<file path="src/rtl/multicycle_controller.sv">
// multicycle_controller
//   Moore-style sequencer for the shared-memory, shared-ALU multi-cycle RV32I
//   datapath. Each instruction walks FETCH -> DECODE -> (execute / memory /
//   writeback) states and ends with a one-cycle InstrDone pulse.
//
// Ports
//   clk, rst           : clock, asynchronous active-high reset
//   opcode/funct3/funct7 : latched instruction fields (only funct7[5] used)
//   zero, neg          : ALU flags, used only for the branch decision
//   PCWrite, AdrSrc, MemWrite, IRWrite, RegWrite : datapath enables/selects
//   ResultSrc, ALUSrcA, ALUSrcB, ALUControl, ImmSrc : datapath selects
//   InstrDone          : high in the last state of every instruction
module multicycle_controller (
  input  logic       clk,
  input  logic       rst,
  input  logic [6:0] opcode,
  input  logic [2:0] funct3,
  input  logic [6:0] funct7,
  input  logic       zero,
  input  logic       neg,
  output logic       PCWrite,
  output logic       AdrSrc,
  output logic       MemWrite,
  output logic       IRWrite,
  output logic [1:0] ResultSrc,
  output logic [1:0] ALUSrcA,
  output logic [1:0] ALUSrcB,
  output logic [2:0] ALUControl,
  output logic [2:0] ImmSrc,
  output logic       RegWrite,
  output logic       InstrDone
);

  localparam logic [3:0] S_FETCH    = 4'd0;
  localparam logic [3:0] S_DECODE   = 4'd1;
  localparam logic [3:0] S_MEMADR   = 4'd2;
  localparam logic [3:0] S_MEMREAD  = 4'd3;
  localparam logic [3:0] S_MEMWB    = 4'd4;
  localparam logic [3:0] S_MEMWRITE = 4'd5;
  localparam logic [3:0] S_EXECR    = 4'd6;
  localparam logic [3:0] S_EXECI    = 4'd7;
  localparam logic [3:0] S_ALUWB    = 4'd8;
  localparam logic [3:0] S_JAL      = 4'd9;
  localparam logic [3:0] S_JALR1    = 4'd10;
  localparam logic [3:0] S_JALR2    = 4'd11;
  localparam logic [3:0] S_BRANCH   = 4'd12;
  localparam logic [3:0] S_LUI      = 4'd13;

  localparam logic [6:0] OP_LOAD   = 7'b0000011;
  localparam logic [6:0] OP_STORE  = 7'b0100011;
  localparam logic [6:0] OP_RTYPE  = 7'b0110011;
  localparam logic [6:0] OP_ITYPE  = 7'b0010011;
  localparam logic [6:0] OP_JAL    = 7'b1101111;
  localparam logic [6:0] OP_JALR   = 7'b1100111;
  localparam logic [6:0] OP_BRANCH = 7'b1100011;
  localparam logic [6:0] OP_LUI    = 7'b0110111;

  localparam logic [2:0] ALU_ADD = 3'b000;
  localparam logic [2:0] ALU_SUB = 3'b001;
  localparam logic [2:0] ALU_AND = 3'b010;
  localparam logic [2:0] ALU_OR  = 3'b011;
  localparam logic [2:0] ALU_SLT = 3'b100;
  localparam logic [2:0] ALU_XOR = 3'b101;

  localparam logic [2:0] IMM_I = 3'b000;
  localparam logic [2:0] IMM_S = 3'b001;
  localparam logic [2:0] IMM_B = 3'b010;
  localparam logic [2:0] IMM_J = 3'b011;
  localparam logic [2:0] IMM_U = 3'b100;

  logic [3:0] state_q, state_d;
  logic       pc_write, mem_write, ir_write, reg_write, instr_done;
  logic       branch_taken;

  // Only funct7[5] selects add/sub; the remaining bits are intentionally ignored.
  logic unused_funct7;
  assign unused_funct7 = ^{funct7[6], funct7[4:0]};

  // Shared ALU-op table for register and immediate arithmetic; sub_en is
  // forced low for the immediate form since there is no subi.
  function automatic logic [2:0] alu_decode(input logic [2:0] f3, input logic sub_en);
    case (f3)
      3'b000:  alu_decode = sub_en ? ALU_SUB : ALU_ADD;
      3'b111:  alu_decode = ALU_AND;
      3'b110:  alu_decode = ALU_OR;
      3'b010:  alu_decode = ALU_SLT;
      3'b100:  alu_decode = ALU_XOR;
      default: alu_decode = ALU_ADD;
    endcase
  endfunction

  // Signed compare uses raw neg; overflow is not corrected.
  always_comb begin
    case (funct3)
      3'b000:  branch_taken = zero;
      3'b001:  branch_taken = ~zero;
      3'b100:  branch_taken = neg;
      3'b101:  branch_taken = ~neg;
      default: branch_taken = 1'b0;
    endcase
  end

  always_ff @(posedge clk or posedge rst) begin
    if (rst) state_q <= S_FETCH;
    else     state_q <= state_d;
  end

  always_comb begin
    state_d    = state_q;
    pc_write   = 1'b0;
    AdrSrc     = 1'b0;
    mem_write  = 1'b0;
    ir_write   = 1'b0;
    ResultSrc  = 2'b00;
    ALUSrcA    = 2'b00;
    ALUSrcB    = 2'b00;
    ALUControl = ALU_ADD;
    ImmSrc     = IMM_I;
    reg_write  = 1'b0;
    instr_done = 1'b0;

    case (state_q)
      S_FETCH: begin
        ir_write  = 1'b1;
        ALUSrcB   = 2'b10;
        ResultSrc = 2'b10;
        pc_write  = 1'b1;
        state_d   = S_DECODE;
      end
      S_DECODE: begin
        // OldPC + imm lands in ALUOut for a later JAL or taken branch.
        ALUSrcA = 2'b01;
        ALUSrcB = 2'b01;
        case (opcode)
          OP_STORE:  ImmSrc = IMM_S;
          OP_BRANCH: ImmSrc = IMM_B;
          OP_JAL:    ImmSrc = IMM_J;
          OP_LUI:    ImmSrc = IMM_U;
          default:   ImmSrc = IMM_I;
        endcase
        case (opcode)
          OP_LOAD, OP_STORE: state_d = S_MEMADR;
          OP_RTYPE:          state_d = S_EXECR;
          OP_ITYPE:          state_d = S_EXECI;
          OP_JAL:            state_d = S_JAL;
          OP_JALR:           state_d = S_JALR1;
          OP_BRANCH:         state_d = S_BRANCH;
          OP_LUI:            state_d = S_LUI;
          default: begin
            // Unknown opcode retires as a no-op.
            instr_done = 1'b1;
            state_d    = S_FETCH;
          end
        endcase
      end
      S_MEMADR: begin
        ALUSrcA = 2'b10;
        ALUSrcB = 2'b01;
        ImmSrc  = (opcode == OP_STORE) ? IMM_S : IMM_I;
        state_d = (opcode == OP_STORE) ? S_MEMWRITE : S_MEMREAD;
      end
      S_MEMREAD: begin
        AdrSrc  = 1'b1;
        state_d = S_MEMWB;
      end
      S_MEMWB: begin
        ResultSrc  = 2'b01;
        reg_write  = 1'b1;
        instr_done = 1'b1;
        state_d    = S_FETCH;
      end
      S_MEMWRITE: begin
        AdrSrc     = 1'b1;
        mem_write  = 1'b1;
        instr_done = 1'b1;
        state_d    = S_FETCH;
      end
      S_EXECR: begin
        ALUSrcA    = 2'b10;
        ALUControl = alu_decode(funct3, funct7[5]);
        state_d    = S_ALUWB;
      end
      S_EXECI: begin
        ALUSrcA    = 2'b10;
        ALUSrcB    = 2'b01;
        ALUControl = alu_decode(funct3, 1'b0);
        state_d    = S_ALUWB;
      end
      S_ALUWB: begin
        reg_write  = 1'b1;
        instr_done = 1'b1;
        state_d    = S_FETCH;
      end
      S_JAL, S_JALR2: begin
        // PC loads the target held in ALUOut while the ALU forms OldPC+4 for rd.
        ALUSrcA  = 2'b01;
        ALUSrcB  = 2'b10;
        pc_write = 1'b1;
        state_d  = S_ALUWB;
      end
      S_JALR1: begin
        ALUSrcA = 2'b10;
        ALUSrcB = 2'b01;
        state_d = S_JALR2;
      end
      S_BRANCH: begin
        ALUSrcA    = 2'b10;
        ALUControl = ALU_SUB;
        pc_write   = branch_taken;
        instr_done = 1'b1;
        state_d    = S_FETCH;
      end
      S_LUI: begin
        ImmSrc     = IMM_U;
        ResultSrc  = 2'b11;
        reg_write  = 1'b1;
        instr_done = 1'b1;
        state_d    = S_FETCH;
      end
      default: state_d = S_FETCH;
    endcase
  end

  // Enables are masked for the whole reset interval, not just at the edge.
  assign PCWrite   = pc_write   & ~rst;
  assign MemWrite  = mem_write  & ~rst;
  assign IRWrite   = ir_write   & ~rst;
  assign RegWrite  = reg_write  & ~rst;
  assign InstrDone = instr_done & ~rst;

endmodule

</file>
<file path="config.mk">
export PLATFORM = asap7
export DESIGN_NAME = multicycle_controller
export DESIGN_NICKNAME = d
export VERILOG_FILES = /design/src/rtl/multicycle_controller.sv
export SDC_FILE = /design/constraint.sdc
export NUM_CORES = 1
export LEC_CHECK = 0
export BUFFER_PORTS_ARGS = -buffer_cell BUFx2_ASAP7_75t_R
export CAP_MARGIN = 40
export CORE_MARGIN = 1
export CORE_UTILIZATION = 40
export CORNER = TC
export DETAILED_ROUTE_END_ITERATION = 10
export PLACE_DENSITY = 0.8
export SYNTH_ARGS = -nofsm -noshare
export SYNTH_HDL_FRONTEND = slang
export SYNTH_SLANG_ARGS = --single-unit
</file>
<file path="constraint.sdc">
# times in ps, capacitances in fF
create_clock -name clk -period 390 [get_ports clk]
set_input_delay 78 -clock clk [delete_from_list [all_inputs] [get_ports clk]]
set_output_delay 78 -clock clk [all_outputs]
set_load 10 [all_outputs]
</file>
# == After elaboration in Yosys (flattened, before gate mapping) ==
# Cells that the tools add are included.
# totals
inputBits,21
romBits,0
out_inout_bits,18
ff_bits,4
mem_count,0
latch_bits,0
mem_bits_rw,0
# classes
n_eq_ne,27
addsub,0
n_reduce_logical,12
mux,21
mul,0
n_shift,0
n_lt_le_gt_ge,0
bitwise,8
div,0
# op_table
op,n
4-bit one-hot mux with 7 select lines,1
4-bit == test (second input constant),6
3-bit one-hot mux with 4 select lines,2
4-bit one-hot mux with 6 select lines,1
7-bit by 6-bit == test with 1-bit output (second input constant),3
7-bit == test (second input constant),3
3-bit one-hot mux with 3 select lines,2
4-bit by 3-bit == test with 1-bit output (second input constant),4
3-bit one-hot mux with 5 select lines,1
3-bit == test (second input constant),4
5-bit OR reduction,2
3-bit OR reduction,3
4-bit by 2-bit == test with 1-bit output (second input constant),2
2-bit one-hot mux with 2 select lines,2
4-bit OR reduction,2
8-bit OR reduction,1
7-bit by 2-bit == test with 1-bit output (second input constant),1
7-bit by 5-bit == test with 1-bit output (second input constant),1
1-bit two-way mux,7
2-bit one-hot mux with 3 select lines,1
1-bit AND,5
4-bit by 1-bit == test with 1-bit output (second input constant),1
4-bit zero test,1
1-bit one-hot mux with 2 select lines,2
other kinds (7),10

# == Logic depth before layout (Yosys ltp) ==
# Gate-level depths: netlist (run 1).
# depth
ltp_word,5
ltp_mapped,6
ltp_nobuf,5

# == Worst setup path before layout (run 1) ==
# Ideal clock, no wire load.
# synth_path
path_type,reg2out
from,register state_q[3]
to,output port PCWrite
slack_ps,67.0
t_arrival_ps,245.0
required_ps,312.0
path_buffers,1
stages_incl_launch_ff,6
cell_sequence,DFFASRHQNx1 > BUFx3 > INVx1 > AND3x1 > AO21x1 > OA21x2
# synth_between
elab_chain_cells,4
elab_cells_between_ends,7
# synth_rtl
element,line_no,source
"start, declared",71,"logic [3:0] state_q, state_d;"
"start signal, assigned",105,else state_q <= state_d;
4-bit == test or 4-bit zero test (tied branches),122,case (state_q)
3-bit OR reduction (no source line),n/a,
1-bit one-hot mux with 2 select lines *,122,
1-bit AND *,225,assign PCWrite = pc_write & ~rst;
"end, declared",21,"output logic PCWrite,"
# Mark *: on every way between the ends. The rest lies on a longest branch, timed or not.

# == Worst setup path in the final report (run 1) ==
# Ends and elaborated chain as after synthesis.

==> impl_metrics.xml, run 1 <==
<?xml version="1.0" encoding="UTF-8"?>
<metrics>
  <group name="floorplanning">
    <metric name="die_w" unit="um">6.930</metric>
    <metric name="coreArea" unit="um2">22.31</metric>
    <metric name="std_cell_rows" unit="">17</metric>
    <metric name="floorplan.initialDensity" unit="">0.4360</metric>
    <metric name="floorplan.die_area" unit="um2">48.02</metric>
    <metric name="die-height" unit="um">6.930</metric>
    <metric name="top_level_ports" unit="">39</metric>
  </group>
  <group name="clock_tree">
    <metric name="cts_post_setup_buffers_inserted" unit="">0</metric>
    <metric name="cts_made_buffers" unit="">3</metric>
    <metric name="cts.clk_slew.worst_paths" unit="ps">9</metric>
    <metric name="cts.path.max_buffers" unit="">2</metric>
    <metric name="h_tree_lvls" unit="">1</metric>
    <metric name="worst_skew_pair.late_latency" unit="ps">34</metric>
    <metric name="cts_sinks" unit="">4</metric>
    <metric name="cts.root.buffer_cell" unit="">BUFx2_ASAP7_75t_R</metric>
    <metric name="cts.repair.resized" unit="">0</metric>
    <metric name="clock_tree_from_tritoncts" unit="">built</metric>
    <metric name="cts_hold_buffers" unit="">0</metric>
  </group>
  <group name="cells_and_area">
    <metric name="areaGrowthSynthToFinish" unit="%">35.83</metric>
    <metric name="final_util" unit="">0.5922</metric>
    <metric name="num-nets-final" unit="">153</metric>
    <metric name="multi_input_comb_area" unit="um2">7.057</metric>
    <metric name="reg.largest.list" unit="">state_q: 4 flops</metric>
    <metric name="seqCellArea" unit="um2">1.516</metric>
    <metric name="layout-drive-gt1-share" unit="">0.5000</metric>
    <metric name="largest_register_ffs" unit="">4</metric>
    <metric name="n_fill_cell" unit="">133</metric>
    <metric name="layout.cells.non_filler" unit="">164</metric>
    <metric name="max_flop_register" unit="">state_q</metric>
    <metric name="n_antenna_cell" unit="">0</metric>
  </group>
  <group name="critical_path">
    <metric name="signal_arrival_time_at_the_worst_endpoint" unit="ps">292</metric>
    <metric name="worstPathBufferInverterCount" unit="">2</metric>
    <metric name="cp_cell_sequence" unit="">INVx1 -&gt; AND4x1 -&gt; AND3x1 -&gt; OA21x2 -&gt; BUFx2</metric>
    <metric name="cpPeakStageDelay" unit="ps">85</metric>
    <metric name="worstSetupEndpointType" unit="">output port</metric>
    <metric name="crit_path_start_kind" unit="">register</metric>
    <metric name="cp_max_fo" unit="">9</metric>
    <metric name="timing_worst_setup_path_type" unit="">reg -&gt; out</metric>
    <metric name="worst_path_max_delay_cell" unit="">DFFASRHQNx1_ASAP7_75t_R</metric>
    <metric name="worst-endpoint-required" unit="ps">312</metric>
    <metric name="timing.critical_path.max_delay_family" unit="">flip-flops</metric>
  </group>
  <group name="sta">
    <metric name="period_share" unit="">0.9474</metric>
    <metric name="timing_hold_violations_final" unit="">0</metric>
    <metric name="max-slew-margin-rel" unit="">0.7744</metric>
    <metric name="timing_worst_slew_pin_value" unit="ps">72.21</metric>
    <metric name="layout_min_cycle_time" unit="ps">369.5</metric>
    <metric name="finalClockSkew" unit="ps">1.396</metric>
    <metric name="rsz0062_at_grt" unit="">false</metric>
    <metric name="max_freq" unit="GHz">2.706</metric>
    <metric name="slew_violations" unit="">0</metric>
    <metric name="final.setup.tns" unit="ps">0</metric>
    <metric name="report.final.setup_viol" unit="">0</metric>
  </group>
  <group name="synth">
    <metric name="yosysMostFrequentCell" unit="">AND3x1_ASAP7_75t_R</metric>
    <metric name="area_share_of_the_largest_cell_type_after_synthesis" unit="">0.1619</metric>
    <metric name="synth-main-ff-cell" unit="">DFFASRHQNx1_ASAP7_75t_R</metric>
    <metric name="number_of_instances_in_the_synthesized_netlist" unit="">93</metric>
    <metric name="seq_area_frac_synth" unit="">0.1559</metric>
    <metric name="synthTopCellsByCount" unit="">AND3x1_ASAP7_75t_R (18), INVx1_ASAP7_75t_R (12), AO21x1_ASAP7_75t_R (10)</metric>
    <metric name="ys_warn_count" unit="">1</metric>
    <metric name="synth.ff_latch_count" unit="">4</metric>
    <metric name="netlist_top_cells_area" unit="">AND3x1_ASAP7_75t_R (16%), DFFASRHQNx1_ASAP7_75t_R (16%), AO21x1_ASAP7_75t_R (9.0%)</metric>
    <metric name="async_reset_ff_frac" unit="">1.000</metric>
    <metric name="yosys.area.top_type" unit="">AND3x1_ASAP7_75t_R</metric>
    <metric name="synth.avg_cell_area" unit="um2">0.1046</metric>
    <metric name="post_synth_instance_area" unit="um2">9.725</metric>
    <metric name="yosys.cell_types.count" unit="">26</metric>
  </group>
  <group name="grt">
    <metric name="global_route_wire_length_before_repair" unit="um">387</metric>
    <metric name="grt_start_max_net_pins" unit="">12</metric>
    <metric name="grt_util_all_layers" unit="">0.05929</metric>
    <metric name="via_count_of_the_first_global_routing_pass" unit="">977</metric>
    <metric name="globalRoute.totalOverflow" unit="">0</metric>
  </group>
  <group name="power_and_ir_drop">
    <metric name="power" unit="W">0.0001475</metric>
    <metric name="power_per_cell_area" unit="nW/um2">11160</metric>
    <metric name="ir_worst_vdd" unit="mV">5.143</metric>
    <metric name="power.leakage" unit="nW">11.72</metric>
  </group>
  <group name="routing">
    <metric name="route.detailed.vias_per_inst" unit="">6.195</metric>
    <metric name="drc_errors" unit="">0</metric>
    <metric name="detailed_route_wire_length" unit="um">231</metric>
    <metric name="drt-wirelength-per-cell" unit="um">1.409</metric>
    <metric name="drt-pass1-iter-count" unit="">2</metric>
    <metric name="detailedRoute.firstIterationViolations" unit="">35</metric>
    <metric name="via_count" unit="">1016</metric>
    <metric name="drt.antenna.violating_nets" unit="">0</metric>
  </group>
  <group name="place">
    <metric name="cells_after_dpl" unit="">161</metric>
    <metric name="dpl.hpwl" unit="um">194.1</metric>
    <metric name="numPortBuffers" unit="">32</metric>
    <metric name="routabilityCongestion" unit="">0.4931</metric>
  </group>
  <group name="min_path">
    <metric name="worst_hold_path_type" unit="">in -&gt; async</metric>
  </group>
  <group name="status">
    <metric name="status" unit="">finished, final reports clean</metric>
  </group>
  <group name="flow_run">
    <metric name="max-cap-violations" unit="">0</metric>
  </group>
</metrics>
kinds of logic (layout without fill, tap and decap cells):
family	after synthesis	in the layout	share of synthesized area
simple gates	41	41	0.3868
compound gates	25	25	0.2729
buf+inv	18	52	0.1139
xor+xnor	4	4	0.06597
flops	4	4	0.1559
other cells	1	4	0.004498
cell usage in the layout, fill, tap and decap left out, drive strengths merged:
| master | n |
|---|---|
| AND2 | 8 |
| AND3 | 18 |
| AND4 | 7 |
| AO21 | 10 |
| AO22 | 1 |
| AO221 | 2 |
| AO32 | 2 |
| AOI21 | 1 |
| BUF | 38 |
| DFFASRHQN | 4 |
| INV | 14 |
| NAND2 | 2 |
| NOR2 | 2 |
| OA21 | 3 |
| OA211 | 6 |
| OR2 | 1 |
| OR3 | 2 |
| OR5 | 1 |
| TIEHI | 4 |
| XNOR2 | 3 |
| XOR2 | 1 |
stage by stage:
step                      setup slack [ps]  area (um2)  hold WS, ps
after detailed placement             38.34       12.99        92.62
after global routing                 12.63       13.21        57.68
after floorplan                      66.98       9.856        69.21
final                                20.50       13.21        56.83
after CTS                            22.40       13.21        57.07
after global placement               38.95       12.99        92.29
routing by layer:
layer | share of wire | track usage | routed length (um) | vias up
M2 | 0.35 | 0.1219 | 82 | 519
M4 | 0.078 | 0.01286 | 18 | 20
M3 | 0.49 | 0.1175 | 113 | 70
M7 | 0 | 0 | 0 | -
M6 | 0 | 0 | 0 | 0
M1 | - | - | - | 407
M5 | 0.074 | 0.03678 | 17 | 0
layout make-up:
type,instances,area share
multi-input combinational,70,0.5342
tie,4,0.01325
clock buffer,3,0.01656
sequential,4,0.1148
timing repair buffer,35,0.1965
inverter,14,0.04967
tap,34,0.07506
power breakdown:
part / total [W] / internal, W / switching [W]
clock: 0.0000124 / 0.00000772 / 0.00000464
sequential: 0.0000146 / 0.0000123 / 0.00000234
combinational: 0.000120 / 0.0000425 / 0.0000780
total: 0.000147 / 0.0000625 / 0.0000850
final timing paths:
path                       startpoint         end  slack (ps)  cells after the start
max in group asynchronous         rst  state_q[2]         318                      2
min in group clk           state_q[0]  state_q[2]         100                      3
max reg2reg                state_q[3]  state_q[3]         182                      3
min                               rst  state_q[3]          57                      2
min reg2reg                state_q[0]  state_q[2]         100                      3
max                        state_q[3]     PCWrite          20                      5
worst register-to-register path: stages, from the launching register on:
cell	delay [ps]
DFFASRHQNx1_ASAP7_75t_R	84
INVx1_ASAP7_75t_R	39
OA211x2_ASAP7_75t_R	51
OR3x1_ASAP7_75t_R	30
Note: power is estimated with default switching activity, not from simulation.
==> inputs of run 2 (changes only) <==
Settings changed: GPL_TIMING_DRIVEN from default to 0.
==> impl_metrics.xml, run 2 (synthesized netlist as in run 1, its figures left out) <==
<?xml version="1.0" encoding="UTF-8"?>
<metrics>
  <group name="place">
    <metric name="dpl.hpwl" unit="um">194.3</metric>
    <metric name="routabilityCongestion" unit="">0.4897</metric>
    <metric name="detailedPlace.worstSlack" unit="ps">38.44</metric>
    <metric name="numPortBuffers" unit="">32</metric>
  </group>
  <group name="cells_and_area">
    <metric name="max_flop_register" unit="">state_q</metric>
    <metric name="reg.largest.list" unit="">state_q: 4 flops</metric>
    <metric name="n_fill_cell" unit="">144</metric>
    <metric name="n_antenna_cell" unit="">0</metric>
    <metric name="areaGrowthSynthToFinish" unit="%">37.78</metric>
    <metric name="largest_register_ffs" unit="">4</metric>
    <metric name="num-nets-final" unit="">154</metric>
    <metric name="layout-drive-gt1-share" unit="">0.5038</metric>
    <metric name="final_util" unit="">0.6007</metric>
    <metric name="layout.cells.most_common_list" unit="">BUFx2_ASAP7_75t_R (36), AND3x1_ASAP7_75t_R (18), INVx1_ASAP7_75t_R (12)</metric>
    <metric name="most_common_cell_after_layout_fill_and_taps_aside" unit="">BUFx2_ASAP7_75t_R</metric>
  </group>
  <group name="clock_tree">
    <metric name="h_tree_lvls" unit="">1</metric>
    <metric name="cts.root.buffer_cell" unit="">BUFx2_ASAP7_75t_R</metric>
    <metric name="cts_post_setup_buffers_inserted" unit="">0</metric>
    <metric name="worst_skew_pair.late_latency" unit="ps">34</metric>
    <metric name="cts.repair.resized" unit="">0</metric>
    <metric name="clock_tree_from_tritoncts" unit="">built</metric>
    <metric name="cts.path.max_buffers" unit="">2</metric>
    <metric name="cts.clk_slew.worst_paths" unit="ps">10</metric>
    <metric name="cts_made_buffers" unit="">3</metric>
    <metric name="cts_hold_buffers" unit="">0</metric>
    <metric name="cts_sinks" unit="">4</metric>
  </group>
  <group name="routing">
    <metric name="drt-pass1-iter-count" unit="">4</metric>
    <metric name="detailedRoute.firstIterationViolations" unit="">31</metric>
    <metric name="drt-wirelength-per-cell" unit="um">1.412</metric>
    <metric name="drt.antenna.violating_nets" unit="">0</metric>
    <metric name="drc_errors" unit="">0</metric>
    <metric name="detailed_route_wire_length" unit="um">233</metric>
    <metric name="via_count" unit="">1009</metric>
    <metric name="route.detailed.vias_per_inst" unit="">6.115</metric>
  </group>
  <group name="flow_run">
    <metric name="max-cap-violations" unit="">0</metric>
  </group>
  <group name="sta">
    <metric name="timing_worst_slew_pin_value" unit="ps">54.36</metric>
    <metric name="period_share" unit="">0.9174</metric>
    <metric name="fin_ws" unit="ps">32.23</metric>
    <metric name="slew_violations" unit="">0</metric>
    <metric name="timing_hold_violations_final" unit="">0</metric>
    <metric name="layout_min_cycle_time" unit="ps">357.8</metric>
    <metric name="max-slew-margin-rel" unit="">0.8301</metric>
    <metric name="report.final.setup_viol" unit="">0</metric>
    <metric name="final.setup.tns" unit="ps">0</metric>
    <metric name="finalClockSkew" unit="ps">1.512</metric>
    <metric name="rsz0062_at_grt" unit="">false</metric>
    <metric name="max_freq" unit="GHz">2.795</metric>
  </group>
  <group name="grt">
    <metric name="via_count_of_the_first_global_routing_pass" unit="">961</metric>
    <metric name="grt_start_max_net_pins" unit="">11</metric>
    <metric name="globalRoute.totalOverflow" unit="">0</metric>
    <metric name="global_route_wire_length_before_repair" unit="um">390</metric>
    <metric name="grt_util_all_layers" unit="">0.05955</metric>
  </group>
  <group name="floorplanning">
    <metric name="floorplan.initialDensity" unit="">0.4360</metric>
    <metric name="top_level_ports" unit="">39</metric>
    <metric name="die-height" unit="um">6.930</metric>
    <metric name="floorplan.die_area" unit="um2">48.02</metric>
    <metric name="coreArea" unit="um2">22.31</metric>
    <metric name="std_cell_rows" unit="">17</metric>
    <metric name="die_w" unit="um">6.930</metric>
  </group>
  <group name="power_and_ir_drop">
    <metric name="power_per_cell_area" unit="nW/um2">11170</metric>
    <metric name="power" unit="W">0.0001496</metric>
    <metric name="internal_power" unit="W">0.00006463</metric>
    <metric name="share_comb_of_total_power" unit="">0.826</metric>
    <metric name="power.share.clock" unit="">0.083</metric>
    <metric name="power.leakage" unit="nW">12.16</metric>
    <metric name="power_spent_charging_and_discharging_nets" unit="W">0.00008500</metric>
    <metric name="ir_worst_vdd" unit="mV">4.873</metric>
    <metric name="part_of_the_total_power_dissipated_in_sequential_elements" unit="">0.091</metric>
    <metric name="proportion_of_total_power_due_to_net_switching" unit="">0.5680</metric>
  </group>
  <group name="critical_path">
    <metric name="reg2regPathDepth" unit="">4</metric>
    <metric name="timing_worst_setup_path_type" unit="">reg -&gt; out</metric>
    <metric name="worst-endpoint-required" unit="ps">312</metric>
    <metric name="signal_arrival_time_at_the_worst_endpoint" unit="ps">280</metric>
    <metric name="cp_max_fo" unit="">10</metric>
    <metric name="crit_path_start_kind" unit="">register</metric>
    <metric name="worstSetupEndpointType" unit="">output port</metric>
    <metric name="rrSetupSlack" unit="ps">182</metric>
  </group>
  <group name="status">
    <metric name="status" unit="">finished, final reports clean</metric>
  </group>
  <group name="min_path">
    <metric name="worst_hold_path_type" unit="">in -&gt; async</metric>
  </group>
</metrics>
[run 2: changes by cell type in the layout (fill, tap and decap cells not counted)]
cell / previous run / this run
BUFx3_ASAP7_75t_R: 3 / 1
BUFx2_ASAP7_75t_R: 35 / 36
BUFx6f_ASAP7_75t_R: 0 / 2
[run 2: layout make-up]
type	count	area, um2	share of cell area
Buffer	4	0.4520	0.03373
Timing Repair Buffer	32	2.333	0.1741
Tie cell	4	0.1750	0.01306
Sequential cell	4	1.516	0.1132
Clock buffer	3	0.2187	0.01632
Inverter	14	0.6561	0.04897
Multi-Input combinational cell	70	7.057	0.5267
Tap cell	34	0.9914	0.07399
[run 2: power groups by stage]
stage                     combinational (W)  sequential (W)  clock [W]
after detailed placement           0.000124       0.0000138          0
after global routing               0.000128       0.0000138  0.0000130
final                              0.000124       0.0000137  0.0000124
after global placement             0.000123       0.0000138          0
after floorplan                    0.000103       0.0000137          0
after CTS                          0.000124       0.0000137  0.0000123
[run 2: routing by layer]
layer,up-vias,track usage,wire (um),part of all wire
M4,23,0.01630,21,0.090
M3,72,0.1233,116,0.50
M2,505,0.1185,80,0.34
M1,409,-,-,-
M6,0,0,0,0
M7,-,0,0,0
M5,0,0.03065,15,0.064
[run 2: through the flow]
stage	instance area (um2)	instances	hold WS [ps]
6_report	13.40	165	56.92
5_1_grt	13.40	165	58.29
4_1_cts	13.40	165	57.71
3_5_place_dp	13.18	162	92.82
3_3_place_gp	13.18	162	92.51
2_1_floorplan	9.856	96	69.21
[run 2: path summary, 6_finish.rpt]
| kind | endpoint | startpoint |
|---|---|---|
| min reg2reg | state_q[2] | state_q[3] |
| max reg2reg | state_q[2] | state_q[1] |
| max in group asynchronous | state_q[1] | rst |
| max | InstrDone | state_q[0] |
| min in group clk | state_q[2] | state_q[3] |
| min | state_q[0] | rst |
[run 2: worst max-delay path, stage by stage (launching register included)]
cell and delay, ps:
DFFASRHQNx1_ASAP7_75t_R 58, BUFx6f_ASAP7_75t_R 26, INVx2_ASAP7_75t_R 15, AND2x2_ASAP7_75t_R 26
INVx1_ASAP7_75t_R 15, OR5x1_ASAP7_75t_R 50, AOI21x1_ASAP7_75t_R 13, BUFx2_ASAP7_75t_R 38
